## src/rtl/dynamic_branch_predictor_pkg.sv

```systemverilog
// Shared types and helpers for the dynamic branch predictor: BTB entry layout,
// counter constants and PC field extraction.
package dynamic_branch_predictor_pkg;

  localparam int TAG_MAX_W = 30;

  typedef struct packed {
    logic                 valid;
    logic [TAG_MAX_W-1:0] tag;
    logic [31:0]          target;
  } btb_entry_t;

  // Weakly taken: MSB set, all lower bits clear.
  function automatic logic [3:0] ctr_weak_taken(int cb);
    return 4'(1 << (cb - 1));
  endfunction

  function automatic logic [3:0] ctr_strong(int cb);
    return 4'((1 << cb) - 1);
  endfunction

  function automatic logic [31:0] pc_idx(logic [31:0] pc, int idx_bits);
    return (pc >> 2) & ((32'd1 << idx_bits) - 32'd1);
  endfunction

  function automatic logic [31:0] pc_tag(logic [31:0] pc, int idx_bits, int tag_bits);
    return (pc >> (idx_bits + 2)) & ((32'd1 << tag_bits) - 32'd1);
  endfunction

endpackage

```

## src/rtl/dynamic_branch_predictor_if.sv

```systemverilog
// Fetch-side lookup and decode-side training signals of the branch predictor,
// plus debug taps (counter at the current lookup index, global history).
interface dynamic_branch_predictor_if #(
  parameter int IDX_W = 6,
  parameter int CNT_W = 2,
  parameter int GHR_W = 4
);
  // Fetch lookup is a pure combinational query with no handshake. Training is a
  // valid-only transfer: iUpdateEnD high means the decode fields are valid and
  // are consumed on that rising edge; the predictor can always accept (no ready).
  logic [31:0]      iPCF;
  logic             oPredictTakenF;
  logic [31:0]      oPredictTargetF;
  logic             oHitF;
  logic [IDX_W-1:0] oPhtIndexF;

  logic             iUpdateEnD;
  logic [31:0]      iPCD;
  logic [IDX_W-1:0] iPhtIndexD;
  logic             iTakenD;
  logic [31:0]      iTargetD;
  logic             iIsJumpD;
  logic             iMispredictD;
  logic [31:0]      oMispredictCount;

  logic [CNT_W-1:0] dbg_counter;
  logic [GHR_W-1:0] dbg_ghr;

  modport master (
    output iPCF, iUpdateEnD, iPCD, iPhtIndexD, iTakenD, iTargetD, iIsJumpD, iMispredictD,
    input  oPredictTakenF, oPredictTargetF, oHitF, oPhtIndexF, oMispredictCount,
    input  dbg_counter, dbg_ghr
  );

  modport slave (
    input  iPCF, iUpdateEnD, iPCD, iPhtIndexD, iTakenD, iTargetD, iIsJumpD, iMispredictD,
    output oPredictTakenF, oPredictTargetF, oHitF, oPhtIndexF, oMispredictCount,
    output dbg_counter, dbg_ghr
  );
endinterface

```

## src/rtl/dynamic_branch_predictor_bp_sat_counter.sv

```systemverilog
// Combinational next value of a saturating up/down counter with a force-to-max input.
module bp_sat_counter #(
  parameter int COUNTER_BITS = 2
) (
  input  logic [COUNTER_BITS-1:0] count_i,
  input  logic                    taken_i,
  input  logic                    force_max_i,
  output logic [COUNTER_BITS-1:0] count_o
);
  localparam logic [COUNTER_BITS-1:0] CNT_MAX = '1;

  always_comb begin
    count_o = count_i;
    if (force_max_i) begin
      count_o = CNT_MAX;
    end else if (taken_i) begin
      if (count_i != CNT_MAX) count_o = count_i + COUNTER_BITS'(1);
    end else begin
      if (count_i != '0) count_o = count_i - COUNTER_BITS'(1);
    end
  end
endmodule

```

## src/rtl/dynamic_branch_predictor.sv

```systemverilog
// Direct-mapped BTB plus saturating-counter table; combinational lookup, trained from decode.
// Optional gshare indexing of the counter table is enabled with the GSHARE_EN macro.
module dynamic_branch_predictor
  import dynamic_branch_predictor_pkg::*;
#(
  parameter int ENTRIES      = 64,
  parameter int COUNTER_BITS = 2,
  parameter int TAG_BITS     = 8,
  parameter int GHR_BITS     = 4
) (
  input logic                      iClk,
  input logic                      iRst,
  dynamic_branch_predictor_if.slave bp
);
  localparam int IDX = $clog2(ENTRIES);
  localparam logic [COUNTER_BITS-1:0] CTR_WEAK = COUNTER_BITS'(ctr_weak_taken(COUNTER_BITS));
  localparam logic [COUNTER_BITS-1:0] CTR_MAX  = COUNTER_BITS'(ctr_strong(COUNTER_BITS));

  btb_entry_t              btb_q [ENTRIES];
  btb_entry_t              btb_d [ENTRIES];
  logic [COUNTER_BITS-1:0] cnt_q [ENTRIES];
  logic [COUNTER_BITS-1:0] cnt_d [ENTRIES];
  logic [31:0]             miss_cnt_q, miss_cnt_d;

  logic [IDX-1:0]       fetch_idx, pht_idx, upd_idx;
  logic [TAG_MAX_W-1:0] fetch_tag, upd_tag;
  btb_entry_t           fetch_entry;
  logic                 fetch_hit, upd_hit;
  logic [COUNTER_BITS-1:0] sat_next;

  assign fetch_idx   = IDX'(pc_idx(bp.iPCF, IDX));
  assign fetch_tag   = TAG_MAX_W'(pc_tag(bp.iPCF, IDX, TAG_BITS));
  assign fetch_entry = btb_q[fetch_idx];
  assign fetch_hit   = fetch_entry.valid && (fetch_entry.tag == fetch_tag) && !iRst;

`ifdef GSHARE_EN
  logic [GHR_BITS-1:0] ghr_q, ghr_d;

  // Only conditional outcomes enter the history; jumps carry no information.
  always_comb begin
    ghr_d = ghr_q;
    if (bp.iUpdateEnD && !bp.iIsJumpD) ghr_d = GHR_BITS'({ghr_q, bp.iTakenD});
  end

  always_ff @(posedge iClk) begin
    if (iRst) ghr_q <= '0;
    else      ghr_q <= ghr_d;
  end

  assign pht_idx    = fetch_idx ^ IDX'(ghr_q);
  assign bp.dbg_ghr = ghr_q;
`else
  assign pht_idx    = fetch_idx;
  assign bp.dbg_ghr = GHR_BITS'(0);
`endif

  assign bp.oPhtIndexF      = pht_idx;
  assign bp.oHitF           = fetch_hit;
  assign bp.oPredictTakenF  = fetch_hit && cnt_q[pht_idx][COUNTER_BITS-1];
  assign bp.oPredictTargetF = fetch_hit ? fetch_entry.target : 32'd0;
  assign bp.dbg_counter     = cnt_q[pht_idx];
  assign bp.oMispredictCount = miss_cnt_q;

  // Training side: BTB is addressed by the decode PC, the counter by the carried index.
  assign upd_idx = IDX'(pc_idx(bp.iPCD, IDX));
  assign upd_tag = TAG_MAX_W'(pc_tag(bp.iPCD, IDX, TAG_BITS));
  assign upd_hit = btb_q[upd_idx].valid && (btb_q[upd_idx].tag == upd_tag);

  bp_sat_counter #(.COUNTER_BITS(COUNTER_BITS)) u_sat_counter (
    .count_i     (cnt_q[bp.iPhtIndexD]),
    .taken_i     (bp.iTakenD),
    .force_max_i (bp.iIsJumpD),
    .count_o     (sat_next)
  );

  always_comb begin
    btb_d      = btb_q;
    cnt_d      = cnt_q;
    miss_cnt_d = miss_cnt_q;
    if (bp.iUpdateEnD) begin
      if (upd_hit) begin
        btb_d[upd_idx].target = bp.iTargetD;
        cnt_d[bp.iPhtIndexD]  = sat_next;
      end else if (bp.iTakenD) begin
        btb_d[upd_idx].valid  = 1'b1;
        btb_d[upd_idx].tag    = upd_tag;
        btb_d[upd_idx].target = bp.iTargetD;
        cnt_d[bp.iPhtIndexD]  = bp.iIsJumpD ? CTR_MAX : CTR_WEAK;
      end
      if (bp.iMispredictD && (miss_cnt_q != 32'hFFFF_FFFF)) miss_cnt_d = miss_cnt_q + 32'd1;
    end
  end

  // Reset clears only valid bits and counters; tags and targets of invalid entries never matter.
  always_ff @(posedge iClk) begin
    if (iRst) begin
      for (int i = 0; i < ENTRIES; i++) begin
        btb_q[i].valid <= 1'b0;
        cnt_q[i]       <= '0;
      end
      miss_cnt_q <= '0;
    end else begin
      btb_q      <= btb_d;
      cnt_q      <= cnt_d;
      miss_cnt_q <= miss_cnt_d;
    end
  end

endmodule
```

## src/flat_wrapper.sv

```systemverilog
// flat-port wrapper written by rule: the top's interface ports become plain ports
module dynamic_branch_predictor_flat import dynamic_branch_predictor_pkg::*;
#(
  parameter int ENTRIES      = 64,
  parameter int COUNTER_BITS = 2,
  parameter int TAG_BITS     = 8,
  parameter int GHR_BITS     = 4
)
  (iClk, iRst, bp_iPCF, bp_iUpdateEnD, bp_iPCD, bp_iPhtIndexD, bp_iTakenD, bp_iTargetD, bp_iIsJumpD, bp_iMispredictD, bp_oPredictTakenF, bp_oPredictTargetF, bp_oHitF, bp_oPhtIndexF, bp_oMispredictCount, bp_dbg_counter, bp_dbg_ghr);
  dynamic_branch_predictor_if bp_i ();
  input logic iClk;
  input logic iRst;
  input wire logic [$bits(bp_i.iPCF)-1:0] bp_iPCF;
  input wire logic [$bits(bp_i.iUpdateEnD)-1:0] bp_iUpdateEnD;
  input wire logic [$bits(bp_i.iPCD)-1:0] bp_iPCD;
  input wire logic [$bits(bp_i.iPhtIndexD)-1:0] bp_iPhtIndexD;
  input wire logic [$bits(bp_i.iTakenD)-1:0] bp_iTakenD;
  input wire logic [$bits(bp_i.iTargetD)-1:0] bp_iTargetD;
  input wire logic [$bits(bp_i.iIsJumpD)-1:0] bp_iIsJumpD;
  input wire logic [$bits(bp_i.iMispredictD)-1:0] bp_iMispredictD;
  output wire logic [$bits(bp_i.oPredictTakenF)-1:0] bp_oPredictTakenF;
  output wire logic [$bits(bp_i.oPredictTargetF)-1:0] bp_oPredictTargetF;
  output wire logic [$bits(bp_i.oHitF)-1:0] bp_oHitF;
  output wire logic [$bits(bp_i.oPhtIndexF)-1:0] bp_oPhtIndexF;
  output wire logic [$bits(bp_i.oMispredictCount)-1:0] bp_oMispredictCount;
  output wire logic [$bits(bp_i.dbg_counter)-1:0] bp_dbg_counter;
  output wire logic [$bits(bp_i.dbg_ghr)-1:0] bp_dbg_ghr;
  assign bp_i.iPCF = bp_iPCF;
  assign bp_i.iUpdateEnD = bp_iUpdateEnD;
  assign bp_i.iPCD = bp_iPCD;
  assign bp_i.iPhtIndexD = bp_iPhtIndexD;
  assign bp_i.iTakenD = bp_iTakenD;
  assign bp_i.iTargetD = bp_iTargetD;
  assign bp_i.iIsJumpD = bp_iIsJumpD;
  assign bp_i.iMispredictD = bp_iMispredictD;
  assign bp_oPredictTakenF = bp_i.oPredictTakenF;
  assign bp_oPredictTargetF = bp_i.oPredictTargetF;
  assign bp_oHitF = bp_i.oHitF;
  assign bp_oPhtIndexF = bp_i.oPhtIndexF;
  assign bp_oMispredictCount = bp_i.oMispredictCount;
  assign bp_dbg_counter = bp_i.dbg_counter;
  assign bp_dbg_ghr = bp_i.dbg_ghr;
  dynamic_branch_predictor #(.ENTRIES(ENTRIES), .COUNTER_BITS(COUNTER_BITS), .TAG_BITS(TAG_BITS), .GHR_BITS(GHR_BITS)) u_core (.iClk(iClk), .iRst(iRst), .bp(bp_i));
endmodule
```

## config.mk

```make
export PLATFORM = ihp-sg13g2
export DESIGN_NAME = dynamic_branch_predictor_flat
export DESIGN_NICKNAME = d
export VERILOG_FILES = /design/src/rtl/dynamic_branch_predictor_pkg.sv /design/src/rtl/dynamic_branch_predictor_if.sv /design/src/rtl/dynamic_branch_predictor_bp_sat_counter.sv /design/src/rtl/dynamic_branch_predictor.sv /design/src/flat_wrapper.sv
export SDC_FILE = /design/constraint.sdc
export NUM_CORES = 2
export LEC_CHECK = 0
export BUFFER_PORTS_ARGS = -buffer_cell sg13g2_buf_2
export CORE_ASPECT_RATIO = 0.7
export CORE_MARGIN = 20
export CORE_UTILIZATION = 55
export DETAILED_ROUTE_END_ITERATION = 8
export PLACE_DENSITY = 0.76
export SYNTH_ARGS = -nofsm -noshare
export SYNTH_HDL_FRONTEND = slang
export SYNTH_HIERARCHICAL = 1
export SYNTH_SLANG_ARGS = --single-unit
```

## constraint.sdc

```tcl
create_clock -name iClk -period 9.4 [get_ports iClk]
set_input_delay 1.88 -clock iClk [delete_from_list [all_inputs] [get_ports iClk]]
set_output_delay 1.88 -clock iClk [all_outputs]
set_load 0.005 [all_outputs]
```

==> metrics.yaml <==
pwr:
  p_total_w: 0.02938
  pwr_density_cell_nw_per_um2: 101.3
  power_frac_clock_pct: 36.6
  p_leak_nw: 12410
  switching_share_pct: 15.86
  max-vdd-ir-drop_v: 0.002888
  p_sw_w: 0.004660
  pwr-share-seq_pct: 57.8
  p_comb_share_pct: 5.6
  internal-power_w: 0.02471
clock_network:
  cts_resized: 0
  insertion_delay_ns: 0.46
  clkTransAtPathRegs_ns: 0.02
  cts_tree: "built"
  cts_setup_buffers: 0
  numCtsBuffers: 421
  cts_buffer_depth: 4
  clock-sinks: 2784
  cts_root_buffer: "buf_16"
  cts_hold_buf: 0
  htree_levels: 6
synthesis:
  synth_top_area_cell: "dfrbpq_1"
  synth.distinct_cells: 39
  ys.flop_type: "dfrbpq_1"
  synthTopCellsByCount: "dfrbpq_1 (2784), mux2_1 (2710), mux4_1 (925)"
  yosysMostFrequentCell: "dfrbpq_1"
  netlist.area_leader.share_pct: 54.07
  seq_area_frac_synth_pct: 54.07
  netlist_area_sq_um: 252200
  netlist_top_cells_area: "dfrbpq_1 (54%), mux2_1 (19%), mux4_1 (14%)"
  synth-seq-cells: 2784
  synth_warnings: 5
  synth.avg_cell_area_sq_um: 27.06
  syn_inst: 9322
sta:
  drv_fanout: 4
  rsz0062_at_grt: "false"
  slew_viol_final: 0
  worstMarginPinSlew_ns: 1.543
  finalCritPeriodShare_pct: 83.82
  skew_ns: 0.03112
  min_period_ns: 7.879
  setup_viol: 0
  setup-tns-final_ns: 0
  slew_headroom_pct: 38.44
  fmax_ghz: 0.1269
  hold_violations: 0
global_routing:
  grt_usage_pct: 13.62
  grt_pass1_vias: 92210
  grt_first_pass_wirelength_um: 807800
  grt-ovfl-total: 0
  grt_antenna_before_repair: 6
  grt_max_degree: 9
worst_setup_path:
  r2r-start: "u_core/btb_q[1928]"
  crit_type: "in -> out"
  rr_endpoint: "u_core/btb_q[335]"
  cp-startpoint: "bp_iPCF[2]"
  required_ns: 7.52
  end_kind: "output pin"
  crit_fanout: 8
  reg2regPathDepth: 15
  startpoint_type: "primary input"
  cp-endpoint: "bp_oPredictTargetF[18]"
  crit_arrival_ns: 6.00
  r2r_slack_ns: 4.18
placement:
  placed_cell_area_sq_um: 269200
  hpwlAfterDp_um: 426400
  portBuffers: 145
  gp_congestion: 0.5199
  place_inst: 12449
detailed_routing:
  wirelength_um: 568500
  wl_per_cell_um: 44.00
  drt-initial-drc-count: 5419
  drc: 0
  drtAntennaViolNets: 0
  avgViaCountPerCell: 6.670
  num_vias: 86191
  first_pass_iters: 7
floorplanning:
  start_util_pct: 55.37
  fp.dieH_um: 606.6
  core_area_sq_um: 455500
  boundaryPins: 186
  design.die.area_sq_um: 515200
  dieWidth_um: 849.4
  row_count: 149
  n_tap_cell: 0
cells_and_area:
  multi_input_area_sq_um: 100500
  nFillCells: 19973
  drive_above_1_share_pct: 5.780
  fin_cells: 12922
  stdcell_area_sq_um: 290000
  utilization_pct: 63.67
  ff_latch_area_sq_um: 136400
  final_nets: 12980
  area_growth_pct: 14.98
run:
  maxCapViolations: 0
outcome:
  violations: "max-fanout violations"
  status: "finished, violations left"
worst_hold_path:
  hold_path_class: "reg -> reg"
critical path, cell delays in order:
cell     delay (ns)
buf_2          0.18
buf_1          0.22
buf_1          0.26
buf_1          0.34
buf_1          0.36
buf_1          0.29
buf_1          0.21
buf_1          0.25
buf_1          0.27
buf_1          0.29
buf_1          0.31
buf_1          0.30
mux4_1         0.21
mux4_1         0.22
mux4_1         0.23
nor2b_1        0.09
buf_2          0.08
layout make-up:
| class | count | share of cell area [%] |
|---|---|---|
| tie cells | 2788 | 6.977 |
| multi-input cells | 5266 | 34.66 |
| diodes | 16 | 0.03003 |
| clock buffers | 457 | 7.148 |
| inverters | 109 | 0.2052 |
| repair buffers | 1502 | 3.956 |
| flip-flops and latches | 2784 | 47.03 |
power by group through the flow:
stage                     Sequential [W]  Combinational (W)  Clock, W
final                             0.0170            0.00165    0.0107
after global routing              0.0170            0.00174    0.0111
after CTS                         0.0170            0.00161    0.0107
after detailed placement          0.0171            0.00159         0
after global placement            0.0171            0.00156         0
after floorplan                   0.0170            0.00130         0
flip-flops by register name, indices dropped and copies added, names as in the netlist:
| signal | cells |
|---|---|
| u_core/btb_q | 2624 |
| u_core/cnt_q | 128 |
| u_core/bp.oMispredictCount | 32 |
placed cells by master (no fill, tap or decap), drive strengths merged:
master	count
buf	1959
tiehi	2784
inv	109
nor2b	61
and4	8
nand3b	30
and3	8
nand4	77
and2	31
xnor2	27
a22oi	169
nor3	102
nor2	188
or2	42
or3	2
mux2	2710
nand2b	219
nor4	9
a21o	40
nand3	54
dfrbpq	2784
a221oi	105
a21oi	144
o21ai	169
antennanp	16
tielo	4
xor2	18
mux4	925
nand2	127
or4	1
how the worst min path moves through the flow:
stage	from	slack [ns]	cells after the start	to
CTS	u_core/btb_q[2330]	0.31	2	u_core/btb_q[2330]
floorplan	u_core/btb_q[3905]	0.28	2	u_core/btb_q[3905]
global placement	u_core/btb_q[3968]	0.30	2	u_core/btb_q[3968]
detailed placement	u_core/btb_q[3653]	0.30	2	u_core/btb_q[3653]
global route	u_core/btb_q[2988]	0.32	1	u_core/btb_q[2988]
finish	u_core/btb_q[2330]	0.31	2	u_core/btb_q[2330]
cells by family (layout without fill, tap and decap cells):
logic type                after synthesis  in the layout  synth area share (%)
AOI/OAI and AO/OA                     627            627                 2.661
xor gates and xnor gates               45             45                0.2590
buffers and inverters                1270           2068                 6.074
DFF                                  2784           2784                 54.07
muxes                                3635           3635                 33.47
other                                   2           2804              0.005755
and+or+nand+nor                       959            959                 3.459
per-layer routing:
metal / part of all wire (%) / track usage (%) / routed length [um]
Metal5: 0.73 / 0.3146 / 4161
Metal4: 3.2 / 0.4807 / 18020
Metal3: 48 / 24.33 / 275000
Metal2: 48 / 29.74 / 271300
metrics by stage:
| step | hold WS, ns | setup WS [ns] |
|---|---|---|
| after floorplan | 0.2776 | 3.711 |
| after global placement | 0.2967 | 1.509 |
| after detailed placement | 0.3049 | 1.498 |
| after CTS | 0.3117 | 1.469 |
| after global routing | 0.3199 | 1.207 |
| final | 0.3117 | 1.521 |
Power figures use the tool's default switching activity.
